===== src/rtl/rr_arbiter.sv =====
// -----------------------------------------------------------------------------
// rr_arbiter
//
// Four-requester round-robin arbiter. One requester owns the shared resource
// at a time. The grant is held until the owner asserts done, drops its
// request, or has held the grant for MAX_HOLD cycles. After every release
// there is at least one cycle with no grant before the next arbitration.
//
// Ports
//   clk        system clock, rising edge active
//   rst        asynchronous, active-high reset
//   req        request vector, req[i]=1 means requester i wants the resource
//   done       owner releases the resource (ignored while no grant is active)
//   gnt        registered one-hot grant, 0 when idle
//   gnt_id     registered binary index of the owner, 0 when idle
//   gnt_valid  registered, equals |gnt
//   timeout    one-cycle pulse after a grant is forcibly released by MAX_HOLD
//
// FSM states
//   state | meaning
//   ------+--------------------------------------------------------------
//   IDLE  | no grant; arbitrate among req starting at ptr
//   BUSY  | grant held by gnt_id; watch for done, owner drop or hold limit
// -----------------------------------------------------------------------------
module rr_arbiter #(
  parameter int N_REQ    = 4,
  parameter int MAX_HOLD = 8
) (
  input  logic             clk,
  input  logic             rst,
  input  logic [N_REQ-1:0] req,
  input  logic             done,
  output logic [N_REQ-1:0] gnt,
  output logic [1:0]       gnt_id,
  output logic             gnt_valid,
  output logic             timeout
);

  typedef enum logic {
    IDLE = 1'b0,
    BUSY = 1'b1
  } state_t;

  // hold_cnt counts completed hold cycles; the grant is released on the edge
  // where it reaches MAX_HOLD-1, giving exactly MAX_HOLD visible cycles.
  localparam bit             LIMIT_EN    = (MAX_HOLD != 0);
  localparam int             HOLD_LAST_I = (MAX_HOLD > 0) ? (MAX_HOLD - 1) : 0;
  localparam logic [7:0]     HOLD_LAST   = 8'(HOLD_LAST_I);
  localparam logic [N_REQ-1:0] ONE       = {{(N_REQ-1){1'b0}}, 1'b1};

  state_t     state;
  logic [1:0] ptr;
  logic [7:0] hold_cnt;

  // Rotating priority search: ptr, ptr+1, ptr+2, ptr+3 (mod 4).
  logic       win_any;
  logic [1:0] win_id;
  logic [1:0] cand;

  always_comb begin
    win_any = 1'b0;
    win_id  = ptr;
    cand    = ptr;
    for (int k = 0; k < 4; k++) begin
      cand = ptr + 2'(k);
      if (!win_any && req[cand]) begin
        win_any = 1'b1;
        win_id  = cand;
      end
    end
  end

  logic rel_done;
  logic rel_drop;
  logic rel_limit;
  logic release_now;

  always_comb begin
    rel_done    = done;
    rel_drop    = !req[gnt_id];
    rel_limit   = LIMIT_EN && (hold_cnt == HOLD_LAST);
    release_now = rel_done || rel_drop || rel_limit;
  end

  always_ff @(posedge clk or posedge rst) begin
    if (rst) begin
      state     <= IDLE;
      ptr       <= 2'd0;
      hold_cnt  <= 8'd0;
      gnt       <= '0;
      gnt_id    <= 2'd0;
      gnt_valid <= 1'b0;
      timeout   <= 1'b0;
    end else begin
      // timeout is a single-cycle pulse unless re-armed below
      timeout <= 1'b0;
      case (state)
        IDLE: begin
          if (win_any) begin
            gnt       <= ONE << win_id;
            gnt_id    <= win_id;
            gnt_valid <= 1'b1;
            hold_cnt  <= 8'd0;
            state     <= BUSY;
          end
        end
        BUSY: begin
          if (release_now) begin
            gnt       <= '0;
            gnt_id    <= 2'd0;
            gnt_valid <= 1'b0;
            ptr       <= gnt_id + 2'd1;
            state     <= IDLE;
            // A voluntary release in the same cycle as the limit wins.
            timeout   <= rel_limit && !rel_done && !rel_drop;
          end else begin
            hold_cnt  <= hold_cnt + 8'd1;
          end
        end
        default: state <= IDLE;
      endcase
    end
  end

endmodule


===== config.mk =====
export PLATFORM = ihp-sg13g2
export DESIGN_NAME = rr_arbiter
export DESIGN_NICKNAME = d
export VERILOG_FILES = /design/src/rtl/rr_arbiter.sv
export SDC_FILE = /design/constraint.sdc
export NUM_CORES = 1
export LEC_CHECK = 0
export BUFFER_PORTS_ARGS = -buffer_cell sg13g2_buf_4
export CAP_MARGIN = 25
export CORE_ASPECT_RATIO = 1.1
export CORE_MARGIN = 20
export CORE_UTILIZATION = 30
export CTS_CLUSTER_DIAMETER = 200
export DETAILED_ROUTE_END_ITERATION = 16
export PLACE_DENSITY = 0.52
export SKIP_CTS_REPAIR_TIMING = 1
export SYNTH_ARGS = -nofsm -noshare
export SYNTH_HDL_FRONTEND = slang
export SYNTH_SLANG_ARGS = --single-unit

===== constraint.sdc =====
create_clock -name clk -period 1.2 [get_ports clk]
set_input_delay 0 -clock clk [delete_from_list [all_inputs] [get_ports clk]]
set_output_delay 0 -clock clk [all_outputs]
set_load 0.05 [all_outputs]

Yosys cells after proc, flatten, opt, wreduce, memory -nomap -nowiden:

Index checks and enable logic that the tools add are counted.

* memories: 0
* bits in read-only memories: 0
* memory bits (writable): 0
* latch bits: 0
* flip-flop bits (word level): 19
* output and inout port bits: 8

* shift-type cells: 1
* div/mod/pow operators: 0
* bitwise logic cells: 1
* reductions and logical operators: 15
* multipliers: 0
* magnitude comparators: 5
* mux-type cells: 34
* add/sub/neg operators: 5
* equal/unequal tests: 4

Operator list (count)
* $mux 8: 2
* $pmux 8 s2: 1
* $lt 2x3->1 const B: 5
* $mux 1: 15
* $bmux 1 s2: 5
* $mux 2: 5
* $add 8x1->8 const B: 1
* $eq 8x3->1 const B: 1
* $mux 4: 2
* $pmux 4 s2: 1
* $reduce_and 2->1: 3
* $logic_and 1x1->1: 5
* $logic_not 1->1: 5
* $add 2x1->2 const B: 2
* $add 2x2->2 const B: 2
* $ne 2x2->1 const B: 2
* $pmux 1 s2: 2
* $pmux 2 s2: 1
* $shl 1x2->4 const A: 1
* $logic_or 1x1->1: 2
* $ne 2x1->1 const B: 1
* $not 1->1: 1

Longest topological paths before layout:

Gate-level depths: netlist (run 1).

* depth in word-level cells: 15
* gate-level depth with buffers: 8
* depth with buffers taken out: 5

Least setup slack after synthesis (run 1):

Ideal clock, no wire load.

* kind: register -> register
* start point: register gnt_id[0]
* end point: register hold_cnt[6]
* setup slack: -42 ps
* data arrival time: 1120 ps
* cell stages (with the launch flop): 7
* setup time: 122 ps
* clock period less this slack: 1242 ps
* required time: 1078 ps
* cell sequence: dfrbpq_1 > mux2_1 > nand3_1 > a22oi_1 > buf_4 > and3_1 > mux2_1

* cells in the longest elaborated chain, start to end: 7

RTL lines
* start: declaration: RTL line 34 `output logic [1:0] gnt_id,`
* start signal: assignment: RTL line 101 `gnt_id <= win_id;`
* $bmux 1 s2: RTL line 80 `rel_drop = !req[gnt_id];`
* $mux 1 (implied by the code): RTL line 80
* $logic_not 1->1: RTL line 80
* $logic_or 1x1->1 (2 in a row): RTL line 82 `release_now = rel_done || rel_drop || rel_limit;`
* $ne 2x2->1 (no line)
* $reduce_and 2->1 (no line)
* end signal: assignment: RTL line 117 `hold_cnt <= hold_cnt + 8'd1;`
* end: declaration: RTL line 53 `logic [7:0] hold_cnt;`

No other way between the ends. The select of a mux whose other input is x is not followed.
A chain may end at the register's enable or synchronous reset.

Worst setup path after layout (run 1):

* start point: register gnt_id[0]
* end point: register gnt[2]

* cells in the longest elaborated chain, start to end: 7

RTL lines
* $bmux 1 s2: RTL line 80
* $mux 1 (implied by the code): RTL line 80
* $logic_not 1->1: RTL line 80
* $logic_or 1x1->1 (2 in a row): RTL line 82
* $ne 2x1->1 (no line)
* $reduce_and 2->1 (no line)
* end signal: assignment: RTL line 100 `gnt <= ONE << win_id;`
* end: declaration: RTL line 33 `output logic [N_REQ-1:0] gnt,`

No other way between the ends. The select of a mux whose other input is x is not followed.

==> impl_results.md, run 1 <==
- H-tree depth: 2
- First-pass GRT wire length: just under 6000 um
- Die H: between 100 and 150 um
- Final non-filler cell total: between 150 and 200
- Final count of negative-setup-slack endpoints: 0
- Count of unique library cells instantiated by Yosys: 25
- Gate Count Post-Synth: roughly 120
- CTS sink cnt: 19
- Sequential-to-total area share from yosys stat: 0.4840
- Nets: 160
- Share of power burned in registers: 0.530
- Actual transition at the worst max-transition pin: roughly 0.35 ns
- Overall Global Routing Usage: 0.03581
- CTS tree: built
- Share of cells above drive strength 1: 0.1776
- Critical-path top delay cell: dfrbpq_2
- Synth top area share: 0.4840
- Worst hold margin: ~0.12 ns
- I/O pin count: 15
- Synth Cell Area: 1923 um2
- Area grow syn2layout: 19.43%
- Leading area contributor after synthesis: dfrbpq_1
- P_sw: 0.6860 mW
- WL final: around 3500 um
- Largest cells by area after synthesis: dfrbpq_1 (48%), mux2_1 (6.6%), o21ai_1 (6.6%)
- Syn. warnings: 1
- Crit path top cell by count: o21ai_1
- Die X: 116.3 um
- Layout Skew: between 0.003 and 0.004 ns
- CP Max Fanout: 6
- Die Footprint: between 10000 and 15000 um2
- Worst Path Required: ~1.3 ns
- CP Data Arrival Time: between 1 and 1.5 ns
- Vias in the first global route: between 900 and 1000
- CP Class: flop to flop
- Leak: about 240 nW
- Worst slew margin: 0.8602
- Syn nets: between 100 and 150
- WP buf/inv: 2
- Post-DR wirelength/cell: 22.92 um
- Fillers: 401
- Largest delay contributor family on the critical path: compound AO/OA/AOI/OAI gates
- CP endpoint kind: flop
- Largest stage delay, worst path: ~0.21 ns
- Type of origin of the critical path: flop
- Max clock buf depth: 2
- Final worst path period share: 0.9577
- Sw Share: 0.3015
- Total gr overflow: 0
- Clk Latency, worst-skew pair: about 0.18 ns
- Largest net degree at the start of global routing: 9
- Logic pwr share: 0.338
- Remaining DRCs: 0
- Tot Pwr: 2.275 mW
- Finished Core Util: 0.3816
- Syn avg cell area: 16.58 um2
- Clock share of power: 0.132
- DRT Pass-1 Iters: 4
- Initial core utilization: 0.3195
- Clock slew at reported path FFs: 0.04 ns
- Max-Cap Viols: 0
- Crit path time final: 1.149 ns
- Final count of hold timing violations: 0
- Initial DRC Count: 54
- Placed cell count: 141
- Post-DP Area: 2170 um2
- Status: finished, final reports clean
- Cell Rows: 21
- Pins over their fanout limit: 0
- Initial antenna violation count: 0
- Via density: between 5 and 6
- Post-DRT Antenna Nets: 0
- Fin. max-slew vios: 0
- Via count: 900
- Pwr/cell area: around 990 nW/um2
- Antenna diode count: 0
- Tap Count: 0
- Critical path cell sequence: mux2_1, nand3_1, a22oi_1, buf_2, buf_1, o21ai_1, o21ai_1
- Fmax: slightly below 900 MHz
- Min-delay worst type: primary input to asynchronous set/reset pin
- Total CTS buffers: 5
- VDD IR-drop max: approximately 9600 uV
- Pint: 1.589 mW
- Root Driver: buf_4
- Area of the core: approximately 6000 um2
- # port buffers: 14
- Gpl congestion: approximately 0.47
- Fin area: between 2000 and 2500 um2
- DP Wirelength: about 2700 um
- Post-synthesis register bit count: 19
==> cell type report <==
cell class	instances	area, um2	share of cell area
clock inverters	1	5.443	0.002370
flip-flops and latches	19	932.6	0.4060
clock buffers	5	72.58	0.03160
inverters	9	48.99	0.02133
repair buffers	33	344.7	0.1501
multi-input cells	85	892.7	0.3886
==> worst register-to-register path, stage delays in order, from the launching register on <==
cell and delay [ns]:
dfrbpq_2 0.21, mux2_1 0.15, nand3_1 0.10, a22oi_1 0.16, buf_2 0.12, buf_1 0.13, o21ai_1 0.09, o21ai_1 0.05
==> Yosys cell counts <==
library cell / instances
nand2_1: 12
inv_1: 9
or2_1: 3
nor4_2: 1
nor2b_2: 2
nor2b_1: 2
nor4_1: 3
buf_4: 1
a21o_1: 6
and3_1: 2
a221oi_1: 2
buf_8: 2
nand3_1: 4
and4_1: 1
xor2_1: 1
and2_1: 3
mux2_1: 7
a21oi_1: 5
nor2_1: 9
a22oi_1: 2
dfrbpq_1: 19
nand4_1: 1
nand3b_1: 1
nand2b_1: 4
o21ai_1: 14
==> per-stage QoR <==
| step | TNS (ns) | worst slack [ns] |
|---|---|---|
| floorplan | 0 | 0.06811 |
| global placement | 0 | 0.06748 |
| detailed placement | 0 | 0.01830 |
| CTS | -0.004480 | -0.004480 |
| global route | -0.001799 | -0.001799 |
| finish | 0 | 0.05078 |
==> logic make-up after synthesis <==
| family | count (synthesis) | synth area share |
|---|---|---|
| compound gates | 29 | 0.1556 |
| mux | 7 | 0.06604 |
| flops | 19 | 0.4840 |
| simple gates | 48 | 0.2293 |
| buf+inv | 12 | 0.05755 |
| xor+xnor | 1 | 0.007547 |
==> routing by layer <==
layer | vias to the layer above | track usage | routed length [um]
Metal1 | 492 | - | -
Metal2 | 393 | 0.1015 | 2073
Metal3 | 15 | 0.04867 | 1358
Metal4 | 0 | 0 | 52
Metal5 | - | 0 | 0
==> sequential cells by signal, summed over array words and instances, names as in the netlist <==
| signal | count |
|---|---|
| gnt_valid | 1 |
| hold_cnt | 8 |
| gnt_id | 2 |
| state | 1 |
| timeout | 1 |
| ptr | 2 |
| gnt | 4 |
==> power by group through the flow <==
stage          registers [mW]  clock network, mW  logic (mW)
2_1_floorplan            1.36                  0       0.386
3_3_place_gp             1.21                  0       0.742
3_5_place_dp             1.22                  0       0.740
4_1_cts                  1.21              0.307       0.744
5_1_grt                  1.22              0.339       0.836
6_report                 1.21              0.300       0.769
==> cells in the final DEF, fill, tap and decap left out, types with 3 or more instances in the layout <==
| cell type | Yosys | final |
|---|---|---|
| a21o_1 | 6 | 6 |
| nor2_1 | 9 | 9 |
| buf_4 | 1 | 19 |
| dfrbpq_1 | 19 | 18 |
| nand2b_1 | 4 | 4 |
| and2_1 | 3 | 3 |
| buf_1 | 0 | 17 |
| nand3_1 | 4 | 4 |
| mux2_1 | 7 | 7 |
| o21ai_1 | 14 | 14 |
| or2_1 | 3 | 3 |
| nand2_1 | 12 | 12 |
| inv_1 | 9 | 10 |
| a21oi_1 | 5 | 5 |
==> final timing paths <==
check,endpoint,cells after the start,slack [ns],start
setup / recovery,gnt[2]$_DFFE_PP0P_,7,0.05,gnt_id[0]$_DFFE_PP0P_
hold / removal,hold_cnt[3]$_DFFE_PP0P_,2,0.12,rst
setup reg to reg,gnt[2]$_DFFE_PP0P_,7,0.05,gnt_id[0]$_DFFE_PP0P_
hold reg to reg,gnt[3]$_DFFE_PP0P_,2,0.31,gnt[3]$_DFFE_PP0P_
max in group asynchronous,gnt[3]$_DFFE_PP0P_,3,0.79,rst
min in group clk,ptr[0]$_DFFE_PP0P_,4,0.20,done
(Power assumes the default switching activity.)
==> run 2, diff against run 1 <==
--- a/config.mk
+++ b/config.mk
@@ -7,12 +7,11 @@
 export LEC_CHECK = 0
 export BUFFER_PORTS_ARGS = -buffer_cell sg13g2_buf_4
 export CAP_MARGIN = 25
-export CORE_ASPECT_RATIO = 1.1
 export CORE_MARGIN = 20
-export CORE_UTILIZATION = 30
+export CORE_UTILIZATION = 50
 export CTS_CLUSTER_DIAMETER = 200
 export DETAILED_ROUTE_END_ITERATION = 16
-export PLACE_DENSITY = 0.52
+export PLACE_DENSITY = 0.77
 export SKIP_CTS_REPAIR_TIMING = 1
 export SYNTH_ARGS = -nofsm -noshare
 export SYNTH_HDL_FRONTEND = slang
==> impl_results.md, run 2 (synthesized netlist as in run 1, its figures left out) <==
- Status: finished, final reports clean
- Sw Share: 0.3076
- R2R depth: 7
- Max clock buf depth: 2
- Area of the core: around 3500 um2
- WL final: 3525 um
- Die Footprint: roughly 10000 um2
- Min-delay worst type: primary input to asynchronous set/reset pin
- Final count of hold timing violations: 0
- Post-DRT Antenna Nets: 0
- P_sw: 0.6854 mW
- Via count: 958
- CTS tree: built
- CP Class: flop to flop
- Initial DRC Count: between 90 and 100
- Worst slew margin: 0.8978
- Final count of negative-setup-slack endpoints: 0
- Gpl congestion: 0.5258
- Final worst slack: between 0.05 and 0.06 ns
- Root Driver: buf_2
- Initial core utilization: 0.5521
- CP Data Arrival Time: 1.21 ns
- Max reg flops: 8
- Max-Cap Viols: 0
- Final worst path period share: 0.9510
- Total gr overflow: 0
- Clk Latency, worst-skew pair: 0.20 ns
- Nets: roughly 160
- Pwr/cell area: 975.6 nW/um2
- Placed cell count: around 140
- Final non-filler cell total: ~150
- Tap Count: 0
- Post-DR wirelength/cell: 23.04 um
- Initial antenna violation count: 0
- Vias in the first global route: just under 1000
- Commonest cells after routing, fill and taps aside: dfrbpq_1 (18), buf_1 (17), buf_4 (15)
- Antenna diode count: 0
- # port buffers: 14
- Logic pwr share: 0.355
- DP Wirelength: 2601 um
- Die X: around 100 um
- First-pass GRT wire length: roughly 6000 um
- Via density: around 6.3
- Pins over their fanout limit: 0
- DRT Pass-1 Iters: 4
- Pre-CTS setup slack: between 0.03 and 0.04 ns
- Total CTS buffers: 5
- Leak: between 80 and 90 nW
- CP endpoint kind: flop
- Largest registers: hold_cnt x8, gnt x4
- Layout Skew: between 0.01 and 0.015 ns
- I/O pin count: 15
- Pint: 1.543 mW
- Die H: approximately 100 um
- Share of cells above drive strength 1: 0.1830
- Worst hold margin: a little under 0.06 ns
- Remaining DRCs: 0
- Type of origin of the critical path: flop
- Share of power burned in registers: 0.536
- VDD IR-drop max: slightly above 7000 uV
- Largest Register: hold_cnt
- Commonest non-fill, non-tap cell in the layout: dfrbpq_1
- Clock share of power: 0.109
- CP Max Fanout: 8
- Largest net degree at the start of global routing: 9
- Crit path time final: about 1.1 ns
- Fin. max-slew vios: 0
- Fillers: 184
- Clock slew at reported path FFs: ~0.06 ns
- CTS sink cnt: 19
- Area grow syn2layout: 18.77%
- Overall Global Routing Usage: 0.05194
- H-tree depth: 2
- Fmax: just under 900 MHz
- Worst Path Required: ~1.3 ns
- Cell Rows: 15
- Actual transition at the worst max-transition pin: between 0.2 and 0.3 ns
run 2: power by group through the flow:
stage,clock network [mW],logic (mW),registers (mW)
finish,0.243,0.791,1.19
global route,0.279,0.871,1.21
CTS,0.253,0.749,1.20
detailed placement,0,0.742,1.22
global placement,0,0.726,1.21
floorplan,0,0.386,1.36
run 2: metrics by stage:
stage	TNS, ns	instance area [um2]	power [mW]	util
5_1_grt	-0.1748	2284	2.361	0.6557
3_3_place_gp	0	2148	1.933	0.6167
3_5_place_dp	0	2148	1.958	0.6167
4_1_cts	0	2214	2.203	0.6354
2_1_floorplan	0	1925	1.746	-
6_report	0	2284	2.229	0.6557
run 2: final timing paths:
kind,startpoint,endpoint,slack (ns)
max,gnt_id[0]$_DFFE_PP0P_,gnt[1]$_DFFE_PP0P_,0.06
min,rst,hold_cnt[5]$_DFFE_PP0P_,0.06
max reg2reg,gnt_id[0]$_DFFE_PP0P_,gnt[1]$_DFFE_PP0P_,0.06
min reg2reg,gnt[1]$_DFFE_PP0P_,gnt[1]$_DFFE_PP0P_,0.31
max in group asynchronous,rst,hold_cnt[6]$_DFFE_PP0P_,0.87
min in group clk,req[3],hold_cnt[1]$_DFFE_PP0P_,0.17
run 2: per-layer routing:
layer,GRT usage,up-vias,routed length (um)
Metal5,0,-,0
Metal1,-,490,-
Metal4,0.002317,0,236
Metal3,0.07785,46,1540
Metal2,0.1353,422,1748
run 2: cell type report:
type	count	area, um2	share of cell area
Sequential cell	19	932.6	0.4083
Multi-Input combinational cell	85	892.7	0.3908
Timing Repair Buffer	32	344.7	0.1509
Clock buffer	7	59.88	0.02621
Inverter	9	48.99	0.02145
Clock inverter	1	5.443	0.002383
run 2: critical path, cell delays in order (launching register included):
cell and delay, ns:
dfrbpq_2 0.21, mux2_1 0.15, nand3_1 0.11, a22oi_1 0.19
buf_4 0.17, buf_1 0.08, o21ai_1 0.07, o21ai_1 0.04
